## src/rtl/aes_key_pkg.sv

```systemverilog
// Shared types and constants for the sequential AES-style key expander.
// Latency: n/a (types, constants and a pure combinational lookup only).
// Backpressure: n/a.
// Contents: state_t (IDLE/EXPAND), MAX_NR, rcon() round-constant lookup.
package aes_key_pkg;

    localparam int MAX_NR = 10;

    typedef enum logic {
        S_IDLE   = 1'b0,
        S_EXPAND = 1'b1
    } state_t;

    // Round constant for round index 0..MAX_NR-1; any other index yields zero,
    // which keeps the rcon term inert while the expander sits idle.
    function automatic logic [7:0] rcon(input logic [3:0] idx);
        logic [7:0] v;
        v = 8'h00;
        case (idx)
            4'd0: v = 8'h01;
            4'd1: v = 8'h02;
            4'd2: v = 8'h04;
            4'd3: v = 8'h08;
            4'd4: v = 8'h10;
            4'd5: v = 8'h20;
            4'd6: v = 8'h40;
            4'd7: v = 8'h80;
            4'd8: v = 8'h1b;
            4'd9: v = 8'h36;
            default: v = 8'h00;
        endcase
        return v;
    endfunction

endpackage

```

## src/rtl/sub_word.sv

```systemverilog
// Byte-wise AES S-box substitution across a W-bit word.
// Latency: purely combinational (0 cycles).
// Backpressure: none; output follows input.
// Ports: i_dat (W bits in), o_dat (W bits out, each byte replaced by S(byte)).
module sub_word #(
    parameter int W = 16
) (
    input  logic [W-1:0] i_dat,
    output logic [W-1:0] o_dat
);

    // S-box flattened with entry 0 in the top byte; entry b lives at
    // bit offset (255-b)*8, and 255-b is simply ~b for an 8-bit index.
    localparam logic [2047:0] SBOX_FLAT = {
        128'h637c777bf26b6fc53001672bfed7ab76,
        128'hca82c97dfa5947f0add4a2af9ca472c0,
        128'hb7fd9326363ff7cc34a5e5f171d83115,
        128'h04c723c31896059a071280e2eb27b275,
        128'h09832c1a1b6e5aa0523bd6b329e32f84,
        128'h53d100ed20fcb15b6acbbe394a4c58cf,
        128'hd0efaafb434d338545f9027f503c9fa8,
        128'h51a3408f929d38f5bcb6da2110fff3d2,
        128'hcd0c13ec5f974417c4a77e3d645d1973,
        128'h60814fdc222a908846eeb814de5e0bdb,
        128'he0323a0a4906245cc2d3ac629195e479,
        128'he7c8376d8dd54ea96c56f4ea657aae08,
        128'hba78252e1ca6b4c6e8dd741f4bbd8b8a,
        128'h703eb5664803f60e613557b986c11d9e,
        128'he1f8981169d98e949b1e87e9ce5528df,
        128'h8ca1890dbfe6426841992d0fb054bb16
    };

    function automatic logic [7:0] sbox(input logic [7:0] b);
        return SBOX_FLAT[{~b, 3'b000} +: 8];
    endfunction

    for (genvar g = 0; g < W / 8; g++) begin : g_byte
        assign o_dat[8*g +: 8] = sbox(i_dat[8*g +: 8]);
    end

endmodule

```

## src/rtl/key_expand_seq.sv

```systemverilog
// Sequential key-schedule expander: one round key per cycle into an (NR+1)-entry buffer.
// Latency: NR cycles in EXPAND after start is accepted; rd_data is 1 cycle after rd_idx.
// Backpressure: start is only taken while ready=1; start during EXPAND is ignored.
// Ports: clk, rst (sync, active-high); start/key_in request; ready/busy/done/keys_valid
//        status; rd_idx -> rd_data registered read port (write-first, zero beyond NR).
module key_expand_seq
    import aes_key_pkg::*;
#(
    parameter int KEY_W = 16,
    parameter int NR    = 10,
    parameter int IDX_W = $clog2(NR + 1)
) (
    input  logic             clk,
    input  logic             rst,
    input  logic             start,
    input  logic [KEY_W-1:0] key_in,
    output logic             ready,
    output logic             busy,
    output logic             done,
    output logic             keys_valid,
    input  logic [IDX_W-1:0] rd_idx,
    output logic [KEY_W-1:0] rd_data
);

    localparam logic [IDX_W-1:0] LAST_IDX = IDX_W'(NR);

    state_t           r_state;
    logic [IDX_W-1:0] r_round;
    logic [KEY_W-1:0] r_work;
    logic [KEY_W-1:0] r_buf [NR+1];
    logic             r_ready;
    logic             r_busy;
    logic             r_done;
    logic             r_keys_valid;
    logic [KEY_W-1:0] r_rd_data;

    logic [KEY_W-1:0] w_sub;
    logic [3:0]       w_rcon_idx;
    logic [KEY_W-1:0] w_rcon_word;
    logic [KEY_W-1:0] w_next_key;
    logic             w_accept;
    logic             w_wr_en;
    logic [IDX_W-1:0] w_wr_idx;
    logic [KEY_W-1:0] w_wr_dat;

    // The round function only ever looks at the working register, never the buffer.
    sub_word #(.W(KEY_W)) u_sub_word (
        .i_dat (r_work),
        .o_dat (w_sub)
    );

    // Round r uses rcon(r-1); in IDLE r=0 wraps to 15, which rcon maps to zero.
    assign w_rcon_idx  = 4'(r_round) - 4'd1;
    assign w_rcon_word = {rcon(w_rcon_idx), {(KEY_W-8){1'b0}}};
    assign w_next_key  = r_work ^ w_sub ^ w_rcon_word;

    // One shared write port: entry 0 on accept, entry r on each EXPAND cycle.
    assign w_accept = (r_state == S_IDLE) && start;
    assign w_wr_en  = !rst && (w_accept || (r_state == S_EXPAND));
    assign w_wr_idx = (r_state == S_IDLE) ? '0 : r_round;
    assign w_wr_dat = (r_state == S_IDLE) ? key_in : w_next_key;

    // Control FSM with registered status outputs.
    always_ff @(posedge clk) begin
        if (rst) begin
            r_state      <= S_IDLE;
            r_round      <= '0;
            r_ready      <= 1'b1;
            r_busy       <= 1'b0;
            r_done       <= 1'b0;
            r_keys_valid <= 1'b0;
        end else begin
            r_done <= 1'b0;
            case (r_state)
                S_IDLE: begin
                    if (start) begin
                        r_work       <= key_in;
                        r_round      <= IDX_W'(1);
                        r_keys_valid <= 1'b0;
                        r_state      <= S_EXPAND;
                        r_ready      <= 1'b0;
                        r_busy       <= 1'b1;
                    end
                end
                S_EXPAND: begin
                    r_work <= w_next_key;
                    if (r_round == LAST_IDX) begin
                        // Ready rises together with done so a back-to-back start is taken.
                        r_round      <= '0;
                        r_done       <= 1'b1;
                        r_keys_valid <= 1'b1;
                        r_state      <= S_IDLE;
                        r_ready      <= 1'b1;
                        r_busy       <= 1'b0;
                    end else begin
                        r_round <= r_round + IDX_W'(1);
                    end
                end
                default: begin
                    r_state <= S_IDLE;
                    r_ready <= 1'b1;
                    r_busy  <= 1'b0;
                end
            endcase
        end
    end

    // Round-key storage deliberately has no reset.
    always_ff @(posedge clk) begin
        if (w_wr_en) begin
            r_buf[w_wr_idx] <= w_wr_dat;
        end
    end

    // Registered read port: out-of-range reads give zero, a same-cycle
    // write to the addressed entry is forwarded.
    always_ff @(posedge clk) begin
        if (rst) begin
            r_rd_data <= '0;
        end else if (rd_idx > LAST_IDX) begin
            r_rd_data <= '0;
        end else if (w_wr_en && (w_wr_idx == rd_idx)) begin
            r_rd_data <= w_wr_dat;
        end else begin
            r_rd_data <= r_buf[rd_idx];
        end
    end

    assign ready      = r_ready;
    assign busy       = r_busy;
    assign done       = r_done;
    assign keys_valid = r_keys_valid;
    assign rd_data    = r_rd_data;

endmodule

```

## config.mk

```make
export PLATFORM = ihp-sg13g2
export DESIGN_NAME = key_expand_seq
export DESIGN_NICKNAME = d
export VERILOG_FILES = /design/src/rtl/aes_key_pkg.sv /design/src/rtl/sub_word.sv /design/src/rtl/key_expand_seq.sv
export SDC_FILE = /design/constraint.sdc
export NUM_CORES = 1
export LEC_CHECK = 0
export ABC_AREA = 1
export BUFFER_PORTS_ARGS = -buffer_cell sg13g2_buf_1
export CELL_PAD_IN_SITES_DETAIL_PLACEMENT = 2
export CELL_PAD_IN_SITES_GLOBAL_PLACEMENT = 2
export CORE_MARGIN = 24
export CORE_UTILIZATION = 30
export CTS_CLUSTER_SIZE = 6
export DETAILED_ROUTE_END_ITERATION = 8
export PLACE_DENSITY_LB_ADDON = 0.1
export SLEW_MARGIN = 20
export SYNTH_ARGS = -nofsm -noshare
export SYNTH_HDL_FRONTEND = slang
export SYNTH_SLANG_ARGS = --single-unit
```

## constraint.sdc

```tcl
create_clock -name clk -period 1.4 [get_ports clk]
set_input_delay 0.28 -clock clk [delete_from_list [all_inputs] [get_ports clk]]
set_output_delay 0.28 -clock clk [all_outputs]
set_load 0.02 [all_outputs]
```

==> metrics, run 1 <==
fin area=roughly 44000 sq um; largest family of logic cells by synthesized area=simple AND/OR/NAND/NOR gates; routability cong.=between 0.5 and 0.6; DR vias=20300; IO Port Bufs=between 40 and 50; minimum clock period=a little over 2 ns; crit-path cells=buf_1, inv_4, nand3_1, buf_1, buf_1, nand3_1, buf_1, buf_1, a21oi_1, a21oi_1, nand2_2, nand3b_1, nand3_1, nand2_2, buf_1, buf_1, a21oi_2; TritonCTS buffer count=between 40 and 50; status=finished, violations left; sequential area share after synthesis=approximately 34%; area share of the largest cell type after synthesis=between 30% and 40%; first-pass GRT wire length=169000 microns; Routed Antenna Nets=0; Setup Skew=between 0.01 and 0.015 ns; cells after synthesis=approximately 2400; Worst Max-Slew Pin Slew=approximately 0.30 ns; Cell Count Post-Placement=approximately 3300; fillers=7128; most frequent cells in the layout=buf_1, nand2_1, nor2_1; Die Ht=369 microns; post-synthesis cell area=between 30000 and 40000 sq um; io pins=between 40 and 50; pwr dens=between 700 and 800 nW/um^2; Critical-path top delay cell=dfrbpq_2; TNS Setup=-99.87 ns; Compound-Gate Fraction of Synth Area=20.2%; critical path's top delay family=buffers and inverters; CP Launch Type=flop; dpl cell area=38500 sq um; R2R Setup Slk=-0.61 ns; area occupied by multi-input gates=approximately 18000 sq um; final WL=around 120000 microns; Iter 0 DRT Violations=approximately 1200; class of the worst hold path=flop to flop; final setup margin=-0.611 ns; initial core utilization=30.4%; ranking of synthesized cells by area=dfrbpq_1, nand2_1, a21oi_1, nor2_1, nand3_1; area leader, netlist=dfrbpq_1; synthesized area per cell=roughly 13 sq um; # DRC=0; Critical Path End Type=flop; worst vdd ir=~28 mV; Crit Path Class=flop to flop; Max stage delay on crit path=0.22 ns; Clock Latency Late Sink=~0.27 ns; pins over their slew limit=0; row count=84; cell repeated most along the worst path=buf_1; crit path max fanout=4; post-route insts no fill=about 3500; CTS root buffer=buf_16; RSZ-0062 raised after global routing=true; Highest Clock Rate=about 500 MHz; Die Wd=369 microns; post-synthesis xor/xnor area fraction=less than 1%; MaxCap Viol Count=0; max-fanout violation count=0; H-Tree Level Count=3; Final Setup Violations=about 210; required time of the critical path=between 1.5 and 2 ns; Routed WL per cell=between 30 and 40 microns; die area=between 100000 and 150000 sq um; proportion of synthesized area in mux cells=less than 1%; violated checks=setup timing; post-synthesis simple-gate area fraction=31.8%; CTS tree=done; Yosys reg bits=217; Clock Path Buffers=3; Leak=about 3.8 uW; area grow syn2layout=42.5%; largest net degree at the start of global routing=9; Antenna diodes=0; share of layout cells above drive strength 1=around 30%; initial antenna violation count=0; max_slew headroom=around 88%; Final nets=between 3000 and 4000; core area=102000 sq um; Well Taps=0; Clock transition at path regs=~0.03 ns; Arrival @ worst endpoint=around 2.2 ns; clock sinks=about 220; CP Buf/Inv Count=8; number of synthesis warnings=1; vias per std cell=between 5 and 6; final hold vios=0; Netlist cell types=34; Final period util=144%; DP HPWL=91400 microns; remaining global-route overflow=0; number of global-route vias before repair=21500; area occupied by registers=between 10000 and 15000 sq um; most common cell after layout, fill and taps aside=buf_1; GRT Util Overall=between 10 and 15%; drt first pass iters=5
==> path summary, 6_finish.rpt <==
check / endpoint / start / cells after the start
hold / removal: r_buf[2][7] / r_buf[2][7] / 2
setup reg to reg: r_work[9] / r_work[10] / 17
hold reg to reg: r_buf[2][7] / r_buf[2][7] / 2
setup / recovery: r_work[9] / r_work[10] / 17
==> worst register-to-register path, stage delays in order (launching register included) <==
cell and delay, ns:
dfrbpq_2 0.22, buf_1 0.11, inv_4 0.05, nand3_1 0.06, buf_1 0.10, buf_1 0.10
nand3_1 0.22, buf_1 0.14, buf_1 0.08, a21oi_1 0.10, a21oi_1 0.11, nand2_2 0.09
nand3b_1 0.12, nand3_1 0.07, nand2_2 0.10, buf_1 0.10, buf_1 0.07, a21oi_2 0.06
==> flip-flops by register name (all words and copies together), names as in the netlist <==
register	cells
r_round	4
r_buf	176
ready	1
busy	1
r_state	1
rd_data	16
r_work	16
keys_valid	1
done	1
==> what timing repair did <==
item                                    CTS  global route
pin swaps                                98           131
setup buffers                            88            73
gates resized for setup                 229           194
hold buffers                              0             0
endpoints found under the setup margin  208           210
==> stage by stage <==
stage                     utilization [%]  total power, uW  setup WS [ns]  hold WS (ns)
final                                43.3            31100         -0.611         0.292
after global routing                 43.3            32500         -0.721         0.286
after CTS                            41.8            29800         -0.463         0.271
after detailed placement             37.8            21100         -0.641         0.287
after global placement               37.8            20900         -0.671         0.282
after floorplan                         -            16300        -0.0369         0.269
==> cells in the mapped netlist, drive strengths merged <==
library cell	instances
a21o	13
a21oi	431
a221oi	15
a22oi	18
and2	5
and3	2
buf	207
dfrbpq	217
inv	161
mux2	2
nand2	572
nand2b	49
nand3	205
nand3b	7
nand4	4
nor2	320
nor2b	15
nor3	20
o21ai	153
tiehi	1
xnor2	9
==> logic make-up after synthesis <==
group,after synthesis
simple gates,1199
compound gates,630
buf+inv,368
flops,217
xor+xnor,9
mux,2
other cells,1
==> routing by layer <==
metal	up-vias	global-route usage [%]	routed length, microns
Metal5	-	0	44
Metal4	6	0.449	5740
Metal3	588	17.7	51900
Metal2	9674	25.6	60200
Metal1	10000	-	-
==> where the power goes <==
| part | internal, uW | switching [uW] |
|---|---|---|
| clock network | 5160 | 2340 |
| registers | 9400 | 359 |
| logic | 5610 | 8250 |
==> area by class of cell <==
class / count / area share [%]
repair buffers: 981 / 24.3
tie cells: 217 / 3.57
multi-input cells: 1840 / 40.2
inverters: 161 / 2.59
flip-flops and latches: 217 / 24.1
clock buffers: 57 / 5.17
clock inverters: 2 / 0.0370
(Power assumes the default switching activity.)
==> inputs of run 2 (changes only) <==
--- a/config.mk
+++ b/config.mk
@@ -9,7 +9,6 @@
 export BUFFER_PORTS_ARGS = -buffer_cell sg13g2_buf_1
 export CELL_PAD_IN_SITES_DETAIL_PLACEMENT = 2
 export CELL_PAD_IN_SITES_GLOBAL_PLACEMENT = 2
-export CORE_MARGIN = 24
 export CORE_UTILIZATION = 30
 export CTS_CLUSTER_SIZE = 6
 export DETAILED_ROUTE_END_ITERATION = 8
==> run 2 against run 1 <==
Net effect: the run still ends with setup timing unresolved; sequential share of layout area fell by 0.13 points; combinational power barely moved; flip-flop and latch count did not move; hold slack got worse by 0.033 ns; largest power group unchanged; highest routed layer unchanged.
==> metrics, run 2 (synthesis gave the netlist of run 1 again) <==
core area=102000 sq um; Arrival @ worst endpoint=about 2.2 ns; final setup margin=-0.640 ns; most frequent cells in the layout=buf_1, nand2_1, nor2_1; minimum clock period=around 2.0 ns; pins over their slew limit=0; largest net degree at the start of global routing=9; reg2reg end=rd_data[2]; CTS tree=done; Clock transition at path regs=0.03 ns; die area=~130000 sq um; GRT Util Overall=approximately an eighth; R2R depth=17; class of the worst hold path=input pin to flop; Worst Max-Slew Pin Slew=approximately 0.31 ns; RSZ-0062 raised after global routing=true; row count=84; drt first pass iters=5; Final nets=3459; Clock Path Buffers=3; # DRC=0; Post-Route Utilization=43.6%; Final Setup Violations=208; CTS root buffer=buf_16; Leak=3.84 uW; Iter 0 DRT Violations=around 1200; crit path max fanout=8; crit path launch=r_work[1]; final WL=roughly 120000 microns; initial antenna violation count=0; Hold Worst Slack=~0.26 ns; number of global-route vias before repair=around 21000; CP Launch Type=flop; DR vias=~20000; R2R Setup Slk=-0.64 ns; Highest Clock Rate=a little under 500 MHz; worst setup path endpoint=rd_data[2]; violated checks=setup timing; final hold vios=0; routability cong.=~0.56; Routed WL per cell=34.7 microns; Well Taps=0; Setup Skew=about 0.0095 ns; MaxCap Viol Count=0; initial core utilization=between 30 and 40%; Antenna diodes=0; Crit Path Class=flop to flop; most common cell after layout, fill and taps aside=buf_1; Biggest register=r_buf; fillers=7043; Die Ht=between 300 and 400 microns; area grow syn2layout=43.3%; Die Wd=356 microns; share of layout cells above drive strength 1=29.7%; RR Startpoint=r_work[1]; dpl cell area=roughly 38000 sq um; remaining global-route overflow=0; first-pass GRT wire length=between 150000 and 200000 microns; pwr dens=approximately 710 nW/um^2; worst vdd ir=between 40 and 50 mV; DP HPWL=just over 90000 microns; max-fanout violation count=0; required time of the critical path=between 1.5 and 2 ns; Critical Path End Type=flop; Routed Antenna Nets=0; io pins=43; IO Port Bufs=42; clock sinks=roughly 220; max_slew headroom=slightly below 90%; TritonCTS buffer count=46; vias per std cell=5.93; status=finished, violations left; TNS Setup=-105.48 ns; Clock Latency Late Sink=about 0.27 ns; max reg flops=about 180; Final period util=146%; fin area=about 44000 sq um; H-Tree Level Count=3
[run 2: worst min path at each step]
stage | from | to | slack [ns] | cells past startpoint
after CTS | start | busy | 0.23 | 3
after floorplan | r_buf[4][11] | r_buf[4][11] | 0.27 | 2
after detailed placement | r_buf[2][7] | r_buf[2][7] | 0.29 | 2
after global routing | start | busy | 0.26 | 3
final | start | busy | 0.26 | 3
after global placement | r_buf[1][7] | r_buf[1][7] | 0.28 | 2
[run 2: per-layer routing]
layer	routed length [microns]	vias to the layer above	part of all wire (%)	global-route usage (%)
Metal5	129	-	0.11	0.0189
Metal4	4970	12	4.2	0.419
Metal2	62000	9878	52	28.3
Metal3	52600	611	44	19.1
Metal1	-	9969	-	-
[run 2: critical path, cell delays in order, from the launching register on]
cell      delay [ns]
dfrbpq_2        0.22
buf_1           0.10
nor2_2          0.15
inv_4           0.05
nand2_2         0.05
nor2_2          0.06
buf_8           0.09
buf_1           0.07
o21ai_1         0.20
nand2_1         0.10
nand2_1         0.04
nand3_1         0.11
nand2_2         0.11
nand3_1         0.12
nand3_1         0.09
nand2_2         0.14
buf_8           0.13
a21oi_2         0.07
[run 2: cell type report]
| cell class | instances | area (sq um) | share of cell area [%] |
|---|---|---|---|
| sequential | 217 | 10600 | 24.0 |
| inverter | 161 | 1130 | 2.55 |
| clock buffer | 60 | 2300 | 5.19 |
| tie | 217 | 1570 | 3.55 |
| timing repair buffer | 953 | 11000 | 24.7 |
| multi-input combinational | 1840 | 17700 | 40.0 |
| clock inverter | 2 | 16.3 | 0.0368 |
[run 2: where the power goes]
| part | internal, uW | total (uW) | switching, uW |
|---|---|---|---|
| Clock | 5180 | 7560 | 2370 |
| Sequential | 9400 | 9760 | 363 |
| Combinational | 5850 | 14200 | 8370 |
| Total | 20400 | 31500 | 11100 |
[run 2: per-stage QoR]
step                      total power [uW]  instances  worst slack [ns]
after floorplan                      16300       2642           -0.0369
after global placement               20600       3233            -0.633
after detailed placement             20900       3233            -0.680
after CTS                            30200       3390            -0.508
after global routing                 32800       3450            -0.751
final                                31500       3450            -0.640
[run 2: what timing repair did]
action / in CTS / in global routing
hold buffers: 0 / 0
endpoints found under the setup margin: 208 / 212
hold endpoints to repair: 0 / 0
resized for setup: 301 / 156
setup buffers: 99 / 68
pin swaps: 131 / 153
==> inputs of run 3 (changes only) <==
--- a/config.mk
+++ b/config.mk
@@ -7,12 +7,10 @@
 export LEC_CHECK = 0
 export ABC_AREA = 1
 export BUFFER_PORTS_ARGS = -buffer_cell sg13g2_buf_1
-export CELL_PAD_IN_SITES_DETAIL_PLACEMENT = 2
-export CELL_PAD_IN_SITES_GLOBAL_PLACEMENT = 2
+export CORE_MARGIN = 20
 export CORE_UTILIZATION = 30
 export CTS_CLUSTER_SIZE = 6
 export DETAILED_ROUTE_END_ITERATION = 8
-export PLACE_DENSITY_LB_ADDON = 0.1
 export SLEW_MARGIN = 20
 export SYNTH_ARGS = -nofsm -noshare
 export SYNTH_HDL_FRONTEND = slang
==> run 3 against run 2 <==
Net effect: cell count down 0.58%; critical endpoint is now r_buf[6][15]; hold slack got worse by 0.020 ns; highest routed layer unchanged; clock power fell by 3%; critical path depth up 2; total power is 4.5% lower; flip-flop and latch count stayed put; worst setup slack improved by 0.19 ns; routed wire length down 23%; combinational power decreased by 8%; the run still ends with setup timing unresolved; via count shrank 1.3%.
==> metrics, run 3 (synthesis gave the netlist of run 1 again) <==
status=finished, violations left; first-pass GRT wire length=137000 microns; max-fanout violation count=0; violated checks=setup timing; Clock Latency Late Sink=0.27 ns; TritonCTS buffer count=46; worst vdd ir=25.1 mV; final WL=slightly above 90000 microns; Critical Path End Type=flop; Clock Path Buffers=3; RR Startpoint=r_work[10]; Die Wd=between 300 and 400 microns; Leak=around 4.0 uW; Biggest register=r_buf; class of the worst hold path=input pin to flop; Highest Clock Rate=542 MHz; final hold vios=0; Cell Count Post-Placement=approximately 3200; minimum clock period=between 1.5 and 2 ns; pins over their slew limit=0; row count=between 80 and 90; Crit Path Class=flop to flop; Arrival @ worst endpoint=slightly below 2 ns; routability cong.=about 0.59; reg2reg end=r_buf[6][15]; worst hold path startpoint=start; number of global-route vias before repair=approximately 20000; Setup Skew=0.0157 ns; initial antenna violation count=0; Final period util=132%; Antenna diodes=0; critical path's top delay family=simple AND/OR/NAND/NOR gates; Well Taps=0; Clock transition at path regs=0.02 ns; R2R Setup Slk=-0.45 ns; die area=131000 sq um; TNS Setup=-76.37 ns; fin area=about 44000 sq um; # DRC=0; Die Ht=about 360 microns; max_slew headroom=between 80% and 90%; max reg flops=between 150 and 200; Max stage delay on crit path=between 0.2 and 0.25 ns; dpl cell area=38200 sq um; io pins=43; share of layout cells above drive strength 1=~29%; pwr dens=roughly 680 nW/um^2; crit-path cells=buf_1, buf_2, nand2_2, buf_2, nor2_2, buf_1, nor2_1, o21ai_1, nand3_1, nand2_2, nand2_2, nand2_2, nand2_2, nand2_2, nand3_1, nand2_2, buf_8, buf_16, a21oi_2; Routed WL per cell=around 27 microns; drt first pass iters=5; H-Tree Level Count=3; fillers=between 6000 and 7000; GRT Util Overall=around 8.8%; CP Launch Type=flop; RSZ-0062 raised after global routing=true; CTS Hold Bufs=0; IO Port Bufs=42; Final nets=3443; required time of the critical path=~1.6 ns; Routed Antenna Nets=0; hold-critical path depth=3; CP Buf/Inv Count=6; vias per std cell=between 5 and 6; Critical-path top delay cell=dfrbpq_2; CTS tree=done; cell repeated most along the worst path=nand2_2; MaxCap Viol Count=0; post-route insts no fill=between 3000 and 4000; final setup margin=-0.446 ns; Setup WS pre-CTS=-0.519 ns; R2R depth=19; initial core utilization=slightly above 30%; DR vias=20200; Iter 0 DRT Violations=1401; remaining global-route overflow=0; clock sinks=217; core area=approximately 100000 sq um; Worst Max-Slew Pin Slew=roughly 0.27 ns; largest net degree at the start of global routing=9; Final Setup Violations=208; CTS root buffer=buf_16; DP HPWL=about 70000 microns; crit path max fanout=8; Hold Path End=busy; most frequent cells in the layout=buf_1, nand2_1, nor2_1; area grow syn2layout=42.6%; most common cell after layout, fill and taps aside=buf_1
-- run 3: tightest hold or removal path, delay by kind of cell --
family | cells | cell delay (ns)
simple gates | 1 | 0.06
buf+inv | 1 | 0.06
compound gates | 1 | 0.07
-- run 3: worst max path at each step --
| stage | from | endpoint | slack (ns) | depth (start not counted) |
|---|---|---|---|---|
| floorplan | r_work[9] | r_buf[0][15] | -0.04 | 18 |
| global placement | r_work[9] | r_buf[0][15] | -0.50 | 14 |
| detailed placement | r_work[9] | r_buf[4][15] | -0.52 | 14 |
| CTS | r_work[8] | r_buf[4][15] | -0.41 | 16 |
| global route | r_work[8] | rd_data[8] | -0.60 | 17 |
| finish | r_work[10] | r_buf[6][15] | -0.45 | 19 |
-- run 3: final cells by class --
type                       count  area, sq um  area share (%)
clock buffer                  56         2270            5.15
clock inverter                 2         16.3          0.0370
inverter                     161         1120            2.54
multi-input combinational   1840        17700            40.2
sequential                   217        10600            24.1
tie                          217         1570            3.57
timing repair buffer         937        10800            24.4
-- run 3: power by group --
group          internal (uW)  total, uW  switching, uW
Sequential              9400       9720            328
Clock                   5140       7370           2220
Combinational           5660      13000           7350
Total                  20200      30100           9890
-- run 3: metal layers --
metal / wire [microns] / track usage [%] / part of all wire, % / up-vias
Metal1: - / - / - / 9928
Metal3: 41300 / 14.7 / 45 / 1143
Metal5: 430 / 0.0596 / 0.47 / -
Metal4: 8020 / 0.804 / 8.7 / 50
Metal2: 41800 / 20.3 / 46 / 9088
-- run 3: timing repair --
action | 4_1_cts | 5_1_grt
gates resized for setup | 233 | 212
setup buffers | 102 | 47
endpoints found under the setup margin | 208 | 208
pin swaps | 103 | 130
-- run 3: through the flow --
stage / total power, uW / util, % / hold slack, ns
after floorplan: 16300 / - / 0.269
after global placement: 20100 / 37.5 / 0.282
after detailed placement: 20100 / 37.5 / 0.284
after CTS: 28700 / 41.9 / 0.220
after global routing: 31300 / 43.3 / 0.208
final: 30100 / 43.3 / 0.239
